[src/rtl/out_port_uart_tx.sv]
// out_port_uart_tx: captures CPU OUT-port bytes into a FIFO and sends them as 8N1 UART frames, LSB first.
// A frame that ends with bytes still queued rolls straight into the next start bit.
module out_port_uart_tx #(
  parameter int DEPTH        = 4,
  parameter int CLKS_PER_BIT = 16
) (
  input  logic                    clk,
  input  logic                    reset,
  input  logic [7:0]              out_data,
  input  logic                    out_valid,
  output logic                    tx,
  output logic                    busy,
  output logic                    fifo_full,
  output logic                    fifo_empty,
  output logic [$clog2(DEPTH):0]  level,
  output logic                    overflow
);
  localparam int AW = $clog2(DEPTH);
  localparam int CW = $clog2(CLKS_PER_BIT);
  typedef enum logic [1:0] {IDLE, START, DATA, STOP} state_e;
  state_e        state_q;
  logic [7:0]    mem_q [DEPTH];
  logic [AW:0]   wr_ptr_q, rd_ptr_q;
  logic [CW-1:0] baud_q;
  logic [2:0]    bit_q;
  logic [7:0]    shift_q;
  logic          tx_q, busy_q, overflow_q;
  logic          baud_end, pop, push;
  assign fifo_empty = wr_ptr_q == rd_ptr_q;
  assign fifo_full  = (wr_ptr_q[AW] != rd_ptr_q[AW]) && (wr_ptr_q[AW-1:0] == rd_ptr_q[AW-1:0]);
  assign level      = wr_ptr_q - rd_ptr_q;
  assign baud_end   = baud_q == CW'(CLKS_PER_BIT - 1);
  // A pop frees a slot on the same edge, so a full FIFO still accepts a push then.
  assign pop        = !fifo_empty && (state_q == IDLE || (state_q == STOP && baud_end));
  assign push       = out_valid && (!fifo_full || pop);
  assign tx         = tx_q;
  assign busy       = busy_q;
  assign overflow   = overflow_q;
  always_ff @(posedge clk) begin
    if (push) mem_q[wr_ptr_q[AW-1:0]] <= out_data;
  end
  always_ff @(posedge clk) begin
    if (reset) begin
      state_q    <= IDLE;
      wr_ptr_q   <= '0;
      rd_ptr_q   <= '0;
      baud_q     <= '0;
      bit_q      <= '0;
      shift_q    <= '0;
      tx_q       <= 1'b1;
      busy_q     <= 1'b0;
      overflow_q <= 1'b0;
    end else begin
      if (push) wr_ptr_q <= wr_ptr_q + (AW+1)'(1);
      if (pop) rd_ptr_q <= rd_ptr_q + (AW+1)'(1);
      if (out_valid && !push) overflow_q <= 1'b1;
      baud_q <= (state_q == IDLE || baud_end) ? '0 : baud_q + CW'(1);
      case (state_q)
        IDLE: if (pop) begin
          state_q <= START;
          shift_q <= mem_q[rd_ptr_q[AW-1:0]];
          tx_q    <= 1'b0;
          busy_q  <= 1'b1;
        end
        START: if (baud_end) begin
          state_q <= DATA;
          bit_q   <= '0;
          tx_q    <= shift_q[0];
        end
        DATA: if (baud_end) begin
          if (bit_q == 3'd7) begin
            state_q <= STOP;
            tx_q    <= 1'b1;
          end else begin
            shift_q <= shift_q >> 1;
            tx_q    <= shift_q[1];
            bit_q   <= bit_q + 3'd1;
          end
        end
        STOP: if (baud_end) begin
          if (pop) begin
            state_q <= START;
            shift_q <= mem_q[rd_ptr_q[AW-1:0]];
            tx_q    <= 1'b0;
          end else begin
            state_q <= IDLE;
            busy_q  <= 1'b0;
          end
        end
        default: state_q <= IDLE;
      endcase
    end
  end
endmodule

[config.mk]
export PLATFORM = ihp-sg13g2
export DESIGN_NAME = out_port_uart_tx
export DESIGN_NICKNAME = d
export VERILOG_FILES = /design/src/rtl/out_port_uart_tx.sv
export SDC_FILE = /design/constraint.sdc
export NUM_CORES = 1
export LEC_CHECK = 0
export BUFFER_PORTS_ARGS = -buffer_cell sg13g2_buf_2
export CAP_MARGIN = 10
export CORE_ASPECT_RATIO = 0.9
export CORE_MARGIN = 20
export CORE_UTILIZATION = 45
export DETAILED_ROUTE_END_ITERATION = 6
export GPL_ROUTABILITY_DRIVEN = 1
export RECOVER_POWER = 100
export SYNTH_ARGS = -nofsm -noshare
export SYNTH_HDL_FRONTEND = slang
export SYNTH_SLANG_ARGS = --single-unit
[constraint.sdc]
create_clock -name clk -period 3.8 [get_ports clk]
set_clock_uncertainty 0.15 [all_clocks]
set_input_delay 0.38 -clock clk [delete_from_list [all_inputs] [get_ports clk]]
set_output_delay 0.38 -clock clk [all_outputs]
set_load 0.01 [all_outputs]
==> flow_metrics.tcl, run 1 <==
set metrics [dict create \
    status "complete, but fails checks" \
    violations "fanout limit" \
    taps 0 \
    synth-seq-cells 60 \
    die_h_um 145 \
    fillers 662 \
    netlist_instances 257 \
    required_ns 3.85 \
    final_area_um2 6440 \
    syn_to_final_growth_pct 16.2 \
    postCtsSetupBuffers 0 \
    r2r_end "mem_q[2][6]$_DFFE_PP_" \
    core_area_um2 11900 \
    hold_slack_ns 0.0953 \
    gp_congestion 0.470 \
    slew_headroom_pct 74.2 \
    r2r_start "rd_ptr_q[0]$_SDFFE_PP0P_" \
    nets 358 \
    antenna_found_initial 0 \
    hold_viol 0 \
    holdPathStages 2 \
    power_frac_comb_pct 19.8 \
    cts_hold_buffers 0 \
    drive_gt1_share_pct 8.60 \
    first_pass_iters 4 \
    wl_metal3_um 3710 \
    grt_pass1_wl_um 13600 \
    io_pins 19 \
    max_slew.worst_pin.slew_ns 0.648 \
    htreeDepth 4 \
    numCtsBuffers 17 \
    power_leakage_uw 0.373 \
    synth_area_leaders "dfrbpq_1, mux2_1, mux4_1, nor2b_1, a21oi_1" \
    ctsLongestPathBuffers 2 \
    cap_viol_max_count 0 \
    hold_class "input port to flop" \
    synth.avg_cell_area_um2 21.6 \
    grt_start_max_net_pins 17 \
    min-delay-start "reset" \
    layout_common_cells "dfrbpq_1, tiehi, mux2_1" \
    critPathKind "flop to flop" \
    setup_viol 0 \
    reg2reg_slack_ns 1.80 \
    num_rows 27 \
    p_clk_share_pct 23.9 \
    first_iter_violations 79 \
    initial_utilization_pct 46.5 \
    synth.largest_area_cell "dfrbpq_1" \
    synth_top_area_share_pct 53.1 \
    vias 2015 \
    grt_pass1_vias 2191 \
    placed_cell_area_um2 6060 \
    tns_ns 0 \
    period_minus_slack_ns 2.00 \
    ant_nets 0 \
    drc 0 \
    drv_fanout 1 \
    die_x_um 157 \
    cp_cell_sequence "xnor2_1 > inv_2 > nor3_1 > a21oi_1 > mux2_1" \
    p_int_uw 1660 \
    cpMaxStageDelayCell "a21oi_1" \
    synth_cell_types 31 \
    ys_seq_area_share_pct 53.1 \
    worstRegToRegCells 5 \
    ys.warnings.count 1 \
    peakVddDrop_v 0.00786 \
    max_stage_delay_ns 0.59 \
    pwr-share-seq_pct 56.3 \
    start_kind "flop" \
    drv_slew 0 \
    power_density_nw_per_um2 323 \
    max_freq_mhz 501 \
    clkTransAtPathRegs_ns 0.03 \
    p_sw_share_pct 20.2 \
    finalCritPeriodShare_pct 52.5 \
    crit_arrival_ns 2.05 \
    end_kind "flop" \
    gr-total-overflow 0 \
    holdPathEnd "state_q[0]$_SDFFE_PP0P_" \
    critPathMaxFanout 8 \
    clock_sinks 60 \
    cts_tree "done" \
    diodes 0 \
    finish.utilization_pct 54.1 \
    ctsResizeCount 0 \
    wl_metal4_um 53 \
    grt_usage_pct 5.33 \
    drt_wl_total_um 8150 \
    cts_root_buf "buf_4" \
    dieArea_um2 22800 \
    synth_ff_type "dfrbpq_1" \
    wl_per_cell_um 23.3 \
    grt_setup_unrepaired "no" \
    syn_area_um2 5540 \
    vias_per_cell 5.77 \
    io_buffers 18 \
    drt-metal2-wl_um 4390 \
    dp_hpwl_um 6040 \
    switchingPower_uw 420 \
    clk_latency_ns 0.32 \
]
[routing by layer]
metal   share of wire (%)  vias up  track usage [%]
Metal1                  -     1099                -
Metal2                 54      902             12.7
Metal3                 45       14             9.01
Metal4               0.65        0                0
Metal5                  0        -                0
[synthesized netlist by cell type, drive strengths merged (4+ instances only)]
cell / number
dfrbpq: 60
mux2: 51
a21oi: 17
nor2b: 17
buf: 16
inv: 9
and2: 8
mux4: 8
nor2: 8
nand2: 7
o21ai: 7
and4: 6
nor3: 6
xnor2: 6
a21o: 5
nand3: 5
a221oi: 4
nand4: 4
[state kept, by name, indices dropped and copies added (netlist names), named ones only]
| name | cells |
|---|---|
| mem_q | 32 |
| shift_q | 8 |
| baud_q | 4 |
| bit_q | 3 |
| rd_ptr_q | 3 |
| wr_ptr_q | 3 |
| state_q | 2 |
| busy | 1 |
| overflow | 1 |
| tx | 1 |
[kinds of logic after synthesis]
group,count (synthesis),synth area share (%)
AOI/OAI and AO/OA,34,6.71
xor gates and xnor gates,9,2.36
buffers and inverters,25,3.50
DFF,60,53.1
muxes,59,22.2
other,1,0.131
and+or+nand+nor,69,12.0
[layout make-up]
class	count	area (um^2)	area share, %
clock buffers	17	392	6.09
repair buffers	28	221	3.44
tie cells	60	435	6.77
clock inverters	4	21.8	0.338
flip-flops and latches	60	2940	45.7
inverters	9	50.8	0.789
multi-input cells	171	2380	36.9
[through the flow]
stage / cells / total power [uW] / setup slack [ns]
5_1_grt: 349 / 2170 / 1.70
3_5_place_dp: 328 / 1600 / 2.10
6_report: 349 / 2080 / 1.80
3_3_place_gp: 328 / 1590 / 2.16
2_1_floorplan: 316 / 1500 / 2.42
4_1_cts: 349 / 2100 / 1.88
[critical path, delay by kind of cell, from the launching register on]
kind	cells	cell delay, ns
and+or+nand+nor	1	0.41
xor gates and xnor gates	1	0.20
muxes	1	0.23
AOI/OAI and AO/OA	1	0.59
DFF	1	0.23
buffers and inverters	1	0.06
[worst max-delay path by stage]
stage | startpoint | to | slack (ns) | cells after the start
5_1_grt | rd_ptr_q[0]$_SDFFE_PP0P_ | mem_q[2][3]$_DFFE_PP_ | 1.70 | 5
6_report | rd_ptr_q[0]$_SDFFE_PP0P_ | mem_q[2][6]$_DFFE_PP_ | 1.80 | 5
4_1_cts | rd_ptr_q[2]$_SDFFE_PP0P_ | fifo_empty | 1.88 | 4
3_5_place_dp | rd_ptr_q[2]$_SDFFE_PP0P_ | shift_q[4]$_SDFFE_PP0P_ | 2.10 | 4
2_1_floorplan | wr_ptr_q[0]$_SDFFE_PP0P_ | mem_q[0][0]$_DFFE_PP_ | 2.42 | 6
3_3_place_gp | rd_ptr_q[2]$_SDFFE_PP0P_ | shift_q[3]$_SDFFE_PP0P_ | 2.16 | 4
[power groups by stage]
| stage | registers [uW] | clock network, uW | logic, uW |
|---|---|---|---|
| 2_1_floorplan | 1130 | 0 | 366 |
| 3_3_place_gp | 1180 | 0 | 417 |
| 3_5_place_dp | 1180 | 0 | 421 |
| 4_1_cts | 1170 | 508 | 424 |
| 5_1_grt | 1180 | 534 | 448 |
| 6_report | 1170 | 497 | 411 |
(Power assumes the default switching activity.)
==> run 2: changes to the inputs <==
--- a/config.mk
+++ b/config.mk
@@ -5,6 +5,7 @@
 export SDC_FILE = /design/constraint.sdc
 export NUM_CORES = 1
 export LEC_CHECK = 0
+export ABC_AREA = 1
 export BUFFER_PORTS_ARGS = -buffer_cell sg13g2_buf_2
 export CAP_MARGIN = 10
 export CORE_ASPECT_RATIO = 0.9
@@ -12,6 +13,7 @@
 export CORE_UTILIZATION = 45
 export DETAILED_ROUTE_END_ITERATION = 6
 export GPL_ROUTABILITY_DRIVEN = 1
+export PLACE_DENSITY = 0.66
 export RECOVER_POWER = 100
 export SYNTH_ARGS = -nofsm -noshare
 export SYNTH_HDL_FRONTEND = slang
==> constraint.sdc (replaced) <==
create_clock -name clk -period 1.7 [get_ports clk]
set_clock_uncertainty 0.15 [all_clocks]
set_input_delay 0.17 -clock clk [delete_from_list [all_inputs] [get_ports clk]]
set_output_delay 0.17 -clock clk [all_outputs]
set_load 0.01 [all_outputs]
==> run 2 against run 1 <==
The run still ends with fanout limit unresolved. Via count rose by 40%. Die area rose by 4.4%. Sequential cell count did not move. Sequential power rose by 110%. Critical path depth rose by 6. Critical endpoint is now mem_q[0][1]$_DFFE_PP_. Largest cell class unchanged. Largest power group unchanged.
==> flow_metrics.tcl, run 2 <==
set metrics [dict create \
    required_ns 1.76 \
    ys.warnings.count 1 \
    dp_hpwl_um 7990 \
    dp_cells 488 \
    status "complete, but fails checks" \
    synth-seq-cells 60 \
    io_buffers 18 \
    clkTransAtPathRegs_ns 0.03 \
    synth.avg_cell_area_um2 14.7 \
    cpMaxStageDelayCell "dfrbpq_1" \
    cts_tree "done" \
    drv_fanout 1 \
    synth_top_area_share_pct 50.1 \
    path_buf_inv 3 \
    synth_area_leaders "dfrbpq_1, nand2_1, nand4_1, a21oi_1, nor2_1" \
    synth.largest_area_cell "dfrbpq_1" \
    max_slew.worst_pin.slew_ns 0.377 \
    setup_viol 0 \
    grt_setup_unrepaired "no" \
    finalNonFillerCells 520 \
    taps 0 \
    core_area_um2 12200 \
    synth_ff_type "dfrbpq_1" \
    crit_arrival_ns 1.61 \
    hold_class "input port to flop" \
    clk_latency_ns 0.33 \
    start_kind "flop" \
    finalCritPeriodShare_pct 91.3 \
    violations "fanout limit" \
    vias 2820 \
    cp_cell_sequence "nand2_2 > nor2b_2 > nand2_2 > nand2_1 > nand3_1 > nand2_2 > buf_2 > buf_1 > buf_2 > nand4_1 > nand2_2" \
    clock_sinks 60 \
    slew_headroom_pct 85.0 \
    numCtsBuffers 17 \
    io_pins 19 \
    syn_area_um2 5870 \
    ys_seq_area_share_pct 50.1 \
    initial_utilization_pct 47.9 \
    num_rows 27 \
    period_minus_slack_ns 1.55 \
    first_iter_violations 217 \
    die_x_um 160 \
    peakVddDrop_v 0.00939 \
    critPathKind "flop to flop" \
    synth_cell_types 25 \
    syn_to_final_growth_pct 19.9 \
    multi_input_area_um2 2530 \
    dieArea_um2 23800 \
    max_freq_mhz 644 \
    cap_viol_max_count 0 \
    drt_wl_total_um 10400 \
    synth_common_cells "nand2_1, dfrbpq_1, nor2_1, a21oi_1, nand4_1" \
    end_kind "flop" \
    ff_latch_area_um2 2940 \
    diodes 0 \
    drv_slew 0 \
    nets 529 \
    netlist_instances 399 \
    gp_congestion 0.502 \
    critPathMostFrequentCell "nand2_2" \
    ctsLongestPathBuffers 2 \
    grt_start_max_net_pins 17 \
    grt_pass1_vias 2909 \
    grt_usage_pct 6.32 \
    grt_pass1_wl_um 17300 \
    drc 0 \
    hold_viol 0 \
    critPathMaxFanout 8 \
    power_leakage_uw 0.356 \
    vias_per_cell 5.42 \
    tns_ns 0 \
    max_stage_delay_ns 0.20 \
    ant_nets 0 \
    htreeDepth 4 \
    layout_common_cells "nand2_1, dfrbpq_1, tiehi" \
    drive_gt1_share_pct 10.8 \
    final_common_cell "nand2_1" \
    fillers 689 \
    cts_root_buf "buf_4" \
    antenna_found_initial 0 \
    wl_per_cell_um 20.0 \
    synthMostInstantiatedCell "nand2_1" \
    power_density_nw_per_um2 632 \
    die_h_um 148 \
    gr-total-overflow 0 \
    largest_reg_flops 32 \
    critical-path-top-delay-family "simple AND/OR/NAND/NOR gates" \
    first_pass_iters 4 \
]
## run 2: worst reg2reg max path, stage delays in order, from the launching register on
cell      delay [ns]
dfrbpq_1        0.20
nand2_2         0.06
nor2b_2         0.09
nand2_2         0.10
nand2_1         0.09
nand3_1         0.13
nand2_2         0.08
buf_2           0.12
buf_1           0.10
buf_2           0.13
nand4_1         0.13
nand2_2         0.05
## run 2: final timing paths
path	start	end	slack [ns]	cells past startpoint
max	baud_q[0]$_SDFF_PP0_	mem_q[0][1]$_DFFE_PP_	0.15	11
max reg2reg	baud_q[0]$_SDFF_PP0_	mem_q[0][1]$_DFFE_PP_	0.15	11
min	out_valid	mem_q[1][6]$_DFFE_PP_	0.04	4
min reg2reg	baud_q[0]$_SDFF_PP0_	baud_q[0]$_SDFF_PP0_	0.13	1
## run 2: cells by family (layout without fill, tap and decap cells)
logic type / after synthesis / count (layout) / share of synthesized area [%]
buffers and inverters: 51 / 113 / 6.86
and+or+nand+nor: 226 / 226 / 32.8
xor gates and xnor gates: 7 / 7 / 1.73
other: 1 / 60 / 0.124
AOI/OAI and AO/OA: 54 / 54 / 8.44
DFF: 60 / 60 / 50.1
## run 2: power breakdown
group / internal [uW] / switching, uW
clock network: 714 / 396
registers: 2340 / 125
logic: 333 / 539
## run 2: through the flow
stage | total power (uW) | hold slack, ns | setup slack (ns) | area (um^2) | utilization, %
floorplan | 3070 | 0.0787 | 0.293 | 6300 | -
global placement | 3320 | 0.120 | 0.122 | 6470 | 52.8
detailed placement | 3350 | 0.130 | 0.0699 | 6470 | 52.8
CTS | 4490 | 0.0288 | 0.0581 | 7030 | 57.4
global route | 4680 | 0.0482 | 0.00890 | 7040 | 57.5
finish | 4450 | 0.0429 | 0.148 | 7040 | 57.5
## run 2: what timing repair did
action	4_1_cts	5_1_grt
endpoints found under the hold margin	37	0
setup endpoints to repair	0	26
setup buffers	0	2
hold buffers	9	0
gates resized for setup	0	1
## run 2: layer usage
layer / share of wire [%] / wire length [um] / up-vias / GRT usage [%]
Metal1: - / - / 1539 / -
Metal2: 52 / 5420 / 1234 / 15.6
Metal3: 45 / 4650 / 45 / 10.3
Metal4: 2.7 / 277 / 2 / 0
Metal5: 0.29 / 30 / - / 0
## run 2: area by class of cell
cell class | count | area share [%]
clock buffer | 17 | 5.57
clock inverter | 4 | 0.309
inverter | 31 | 2.42
multi-input combinational | 287 | 35.9
sequential | 60 | 41.7
tie | 60 | 6.18
timing repair buffer | 61 | 7.91
